**src/rtl/fetch_queue_pkg.sv**
```systemverilog
// Shared defaults for the fetch queue: datapath widths, depth and the NOP packet shown to decode.
// The NOP packet (addi x0,x0,0 with zero PC/nPC and no commit) is what decode sees while the queue is empty.
package fetch_queue_pkg;

  localparam int unsigned FQ_INSTR_WIDTH = 32;
  localparam int unsigned FQ_PC_WIDTH    = 32;
  localparam int unsigned FQ_DEPTH       = 4;

  localparam logic [31:0] FQ_NOP_INSTR  = 32'h0000_0013;
  localparam logic [31:0] FQ_NOP_PC     = 32'h0000_0000;
  localparam logic [31:0] FQ_NOP_NPC    = 32'h0000_0000;
  localparam logic        FQ_NOP_COMMIT = 1'b0;

endpackage

```
**src/rtl/fq_ptr.sv**
```systemverilog
// Wrap-around pointer: increments modulo 2**W, clear wins over increment; result visible the cycle after.
// No backpressure of its own; the caller gates inc_i.
module fq_ptr #(
  parameter int unsigned W = 2
) (
  input  logic         clk_i,
  input  logic         rst_n,
  input  logic         clr_i,
  input  logic         inc_i,
  output logic [W-1:0] ptr_o
);

  logic [W-1:0] ptr_q, ptr_d;

  // Power-of-two depth lets the natural carry-out drop provide the wrap.
  always_comb begin
    ptr_d = ptr_q;
    if (clr_i) begin
      ptr_d = '0;
    end else if (inc_i) begin
      ptr_d = ptr_q + 1'b1;
    end
  end

  always_ff @(posedge clk_i or negedge rst_n) begin
    if (!rst_n) begin
      ptr_q <= '0;
    end else begin
      ptr_q <= ptr_d;
    end
  end

  assign ptr_o = ptr_q;

endmodule

```
**src/rtl/fetch_queue.sv**
```systemverilog
// In-order fetch->decode packet buffer; 1-cycle enqueue-to-head latency, NOP packet presented when empty.
// F_ready_o drops only when full (registered count), so fetch never sees a combinational path from decode stall.
module fetch_queue
  import fetch_queue_pkg::*;
#(
  parameter int unsigned INSTR_W = FQ_INSTR_WIDTH,
  parameter int unsigned PC_W    = FQ_PC_WIDTH,
  parameter int unsigned DEPTH   = FQ_DEPTH,
  parameter logic [INSTR_W-1:0] NOP_INSTR = INSTR_W'(FQ_NOP_INSTR),
  parameter logic [PC_W-1:0]    NOP_PC    = PC_W'(FQ_NOP_PC),
  parameter logic [PC_W-1:0]    NOP_NPC   = PC_W'(FQ_NOP_NPC)
) (
  input  logic                       clk_i,
  input  logic                       rst_n,
  input  logic                       F_valid_i,
  input  logic [INSTR_W-1:0]         F_instr_i,
  input  logic [PC_W-1:0]            F_PC_i,
  input  logic [PC_W-1:0]            F_nPC_i,
  input  logic                       F_commit_i,
  output logic                       F_ready_o,
  input  logic                       F_bubble_i,
  input  logic                       D_stall_i,
  output logic                       FD_valid_o,
  output logic [INSTR_W-1:0]         FD_instr_o,
  output logic [PC_W-1:0]            FD_PC_o,
  output logic [PC_W-1:0]            FD_nPC_o,
  output logic                       FD_commit_o,
  output logic [$clog2(DEPTH):0]     count_o
);

  localparam int unsigned PW = $clog2(DEPTH);
  localparam int unsigned CW = PW + 1;

  logic [PW-1:0] rd_ptr, wr_ptr;
  logic [CW-1:0] count_q, count_d;
  logic          enq, deq;

  logic [INSTR_W-1:0] instr_mem  [DEPTH];
  logic [PC_W-1:0]    pc_mem     [DEPTH];
  logic [PC_W-1:0]    npc_mem    [DEPTH];
  logic               commit_mem [DEPTH];

  assign F_ready_o  = (count_q != CW'(DEPTH));
  assign FD_valid_o = (count_q != '0);
  assign enq        = F_valid_i & F_ready_o & ~F_bubble_i;
  assign deq        = FD_valid_o & ~D_stall_i & ~F_bubble_i;
  assign count_o    = count_q;

  always_comb begin
    count_d = count_q;
    if (F_bubble_i) begin
      count_d = '0;
    end else if (enq && !deq) begin
      count_d = count_q + 1'b1;
    end else if (deq && !enq) begin
      count_d = count_q - 1'b1;
    end
  end

  always_ff @(posedge clk_i or negedge rst_n) begin
    if (!rst_n) begin
      count_q <= '0;
    end else begin
      count_q <= count_d;
    end
  end

  // Payload storage carries no reset; validity is tracked entirely by count_q.
  always_ff @(posedge clk_i) begin
    if (enq) begin
      instr_mem[wr_ptr]  <= F_instr_i;
      pc_mem[wr_ptr]     <= F_PC_i;
      npc_mem[wr_ptr]    <= F_nPC_i;
      commit_mem[wr_ptr] <= F_commit_i;
    end
  end

  fq_ptr #(.W(PW)) u_rd_ptr (
    .clk_i (clk_i),
    .rst_n (rst_n),
    .clr_i (F_bubble_i),
    .inc_i (deq),
    .ptr_o (rd_ptr)
  );

  fq_ptr #(.W(PW)) u_wr_ptr (
    .clk_i (clk_i),
    .rst_n (rst_n),
    .clr_i (F_bubble_i),
    .inc_i (enq),
    .ptr_o (wr_ptr)
  );

  always_comb begin
    FD_instr_o  = NOP_INSTR;
    FD_PC_o     = NOP_PC;
    FD_nPC_o    = NOP_NPC;
    FD_commit_o = FQ_NOP_COMMIT;
    if (FD_valid_o) begin
      FD_instr_o  = instr_mem[rd_ptr];
      FD_PC_o     = pc_mem[rd_ptr];
      FD_nPC_o    = npc_mem[rd_ptr];
      FD_commit_o = commit_mem[rd_ptr];
    end
  end

endmodule

```
**config.mk**
```make
export PLATFORM = asap7
export DESIGN_NAME = fetch_queue
export DESIGN_NICKNAME = d
export VERILOG_FILES = /design/src/rtl/fetch_queue_pkg.sv /design/src/rtl/fq_ptr.sv /design/src/rtl/fetch_queue.sv
export SDC_FILE = /design/constraint.sdc
export NUM_CORES = 1
export LEC_CHECK = 0
export ABC_AREA = 1
export BUFFER_PORTS_ARGS = -buffer_cell BUFx2_ASAP7_75t_R
export CORE_ASPECT_RATIO = 0.9
export CORE_UTILIZATION = 55
export CORNER = BC
export DETAILED_ROUTE_END_ITERATION = 12
export PLACE_DENSITY = 0.77
export SLEW_MARGIN = 10
export SYNTH_ARGS = -nofsm -noshare
export SYNTH_HDL_FRONTEND = slang
export SYNTH_SLANG_ARGS = --single-unit
```
**constraint.sdc**
```tcl
# times in ps, capacitances in fF
create_clock -name clk_i -period 390 [get_ports clk_i]
set_input_delay 19.5 -clock clk_i [delete_from_list [all_inputs] [get_ports clk_i]]
set_output_delay 19.5 -clock clk_i [all_outputs]
set_load 1 [all_outputs]
```
==> results.json <==
{
  "max_slew.worst_pin.slew_ps": 255,
  "synthAdderAreaFrac": 0,
  "synthArstFlopShare": 0.0177,
  "start_kind": "flop",
  "synth-simple-area-share": 0.148,
  "netlist.area_leader.share": 0.448,
  "synth_ff_type": "DFFHQNx1",
  "overflow": 0,
  "dr_wl_m3_mm": 2.72,
  "power.switching_mw": 2.55,
  "areaGrowthSynthToFinish_pct": 22.0,
  "cp.required_ps": 371,
  "peakVddDrop_v": 0.00741,
  "stdcell_count": 2654,
  "crit_path_max_fanout": 117,
  "setup_viol_count_final": 0,
  "whs_path_depth": 5,
  "pwr-share-seq": 0.446,
  "fin_tns_setup_ps": 0,
  "wl_per_cell_um": 2.08,
  "critPathCaptureType": "output pin",
  "register_area_um2": 116,
  "yosys.area.top_type": "DFFHQNx1",
  "critPathMostFrequentCell": "AO21x1",
  "clkTransAtPathRegs_ps": 17,
  "critPathKind": "flop to output pin",
  "leakage_nw": 180,
  "synth_area_um2": 252,
  "worstPathArrival_ps": 325,
  "synth_compound_area_frac": 0.330,
  "top_layer": "M5",
  "m2_length_mm": 2.09,
  "die-height_um": 22.3,
  "pwr_density_cell_nw_per_um2": 25400,
  "power.share.clock": 0.141,
  "intPower_mw": 5.28,
  "drtIter0Drc": 322,
  "grt_pass1_vias": 17838,
  "vias": 19276,
  "yosysSeqAreaShare": 0.459,
  "status": "finished clean",
  "tritoncts": "built",
  "root_buffer": "BUFx8",
  "r2r_slack_ps": 71,
  "pre_cts_slack_ps": 111,
  "post-route-period-util": 0.882,
  "yosys-top-cells-area": "DFFHQNx1 (45%), AO21x1 (23%), NOR2x1 (13%)",
  "power.share.switching": 0.326,
  "drtPass1Iterations": 4,
  "max_slew_margin": 0.202,
  "synth_seq_cells": 395,
  "io_pins": 204,
  "dieArea_um2": 549,
  "worstSkewPairLatency_ps": 71,
  "r2r_cells": 9,
  "dp_hpwl_mm": 3.16,
  "hp-start": "F_PC_i[20]",
  "fin_skew_ps": 8.11,
  "cp_slowest_cell": "DFFASRHQNx1",
  "synthCells": 1868,
  "ctsResizeCount": 0,
  "io_buffers": 203,
  "wl_m4_um": 535,
  "wirelength_mm": 5.51,
  "synth_cell_type_count": 25,
  "hp-class": "input pin to flop",
  "holdWs_ps": 2.46,
  "fin_nets": 2595,
  "gp_congestion": 0.538,
  "clock-sinks": 395,
  "route.detailed.drc": 0,
  "critPathMaxStageDelay_ps": 52,
  "cts_buffer_depth": 3,
  "dp_cells": 2113,
  "postRouteAntennaNets": 0,
  "antenna_cells": 0,
  "synth.avg_cell_area_um2": 0.135,
  "layout-drive-gt1-share": 0.331,
  "slew_viol_final": 0,
  "synth_top_cells_by_count": "AO21x1 (670), DFFHQNx1 (388), NOR2x1 (388)",
  "htreeDepth": 1,
  "multi_input_area_um2": 121,
  "grt_max_degree": 118,
  "rsz0062_at_grt": "false",
  "post_synth_xor_area_fraction": 0,
  "critical-path-top-delay-family": "compound AO/OA/AOI/OAI gates",
  "cp.buffers_inverters": 2,
  "ys.warnings.count": 1,
  "die_w_um": 24.6,
  "fin_crit_ps": 344,
  "crit_chain": "BUFx6f, AO21x1, AO21x1, AOI21x1, BUFx2",
  "timing.rr.start": "count_o[0]",
  "synth_comb_area_leader": "compound AO/OA/AOI/OAI gates",
  "via_per_inst": 7.26,
  "fillerInstances": 2044,
  "worst_r2r_endpoint": "npc_mem[3][13]",
  "synth.most_common_cell": "AO21x1",
  "fp.coreArea_um2": 450,
  "max_freq_mhz": 2910,
  "drv_cap": 0,
  "comb_power_share": 0.412,
  "setup_ws_ps": 45.9,
  "hold_violations": 0,
  "min_to": "pc_mem[2][20]",
  "numCtsBuffers": 20,
  "grt_first_pass_wirelength_mm": 8.74,
  "num_rows": 74,
  "track_usage": 0.117,
  "initial_core_util": 0.561
}
-- registers in the layout, indices dropped and copies added (netlist names) --
signal / flops
commit_mem: 4
u_rd_ptr.ptr_o: 2
npc_mem: 128
count_o: 3
pc_mem: 128
u_wr_ptr.ptr_o: 2
instr_mem: 128
-- routing by layer --
metal  up-vias  track usage
M1        7574            -
M2       10356        0.282
M3        1186        0.244
M4         160       0.0212
M5           0       0.0230
M6           0            0
M7           -            0
-- tightest hold or removal path, stage by stage --
cell and delay, ps:
BUFx2 10, BUFx2 12, BUFx2 12, BUFx2 15, AO21x1 16
-- worst max-delay path by stage --
stage	startpoint	end	slack [ps]	cells past startpoint
final	u_rd_ptr.ptr_o[0]	FD_instr_o[21]	46	5
after global routing	u_rd_ptr.ptr_o[0]	FD_PC_o[27]	39	6
after global placement	count_o[0]	instr_mem[3][13]	113	7
after CTS	u_rd_ptr.ptr_o[0]	FD_PC_o[27]	63	6
after detailed placement	count_o[0]	npc_mem[3][9]	111	7
after floorplan	count_o[0]	instr_mem[3][0]	171	9
-- per-stage QoR --
| step | power, mW | instance area, µm² | util |
|---|---|---|---|
| finish | 7.83 | 308 | 0.684 |
| global route | 8.06 | 308 | 0.684 |
| CTS | 7.77 | 302 | 0.672 |
| detailed placement | 6.49 | 263 | 0.584 |
| global placement | 6.45 | 263 | 0.584 |
| floorplan | 5.87 | 253 | - |
-- cell type report --
type | count | share of cell area
well taps | 148 | 0.0140
repair buffers | 757 | 0.187
clock inverters | 7 | 0.00213
inverters | 11 | 0.00189
flip-flops and latches | 395 | 0.376
multi-input cells | 1301 | 0.393
clock buffers | 28 | 0.0248
tie cells | 7 | 0.000995
-- cell usage in the layout (no fill, tap or decap), types with 3 or more instances in the layout --
master,instances
DFFASRHQNx1,7
NAND2x1,9
AOI21x1,192
DFFHQNx1,388
INVx5,5
TIEHIx1,7
BUFx3,24
BUFx2,712
INVx1,6
BUFx24,3
BUFx6f,23
BUFx16f,18
BUFx8,3
NOR2x1,387
OA21x2,14
NOR2x2,13
INVx2,3
INVx3,4
OAI21x1,8
AO21x1,670
-- kinds of logic after synthesis --
group / after synthesis
compound gates: 884
buf+inv: 171
flops: 395
other cells: 1
simple gates: 417
-- power groups by stage --
stage | Combinational (mW) | Sequential [mW] | Clock [mW]
final | 3.23 | 3.50 | 1.10
after global routing | 3.37 | 3.54 | 1.15
after CTS | 3.17 | 3.49 | 1.11
after detailed placement | 2.95 | 3.54 | 0
after global placement | 2.92 | 3.53 | 0
after floorplan | 2.38 | 3.49 | 0
-- what timing repair did --
action | in CTS | in global routing
hold endpoints to repair | 402 | 137
setup buffers | 0 | 0
hold buffers | 430 | 76
Power figures use the tool's default switching activity.
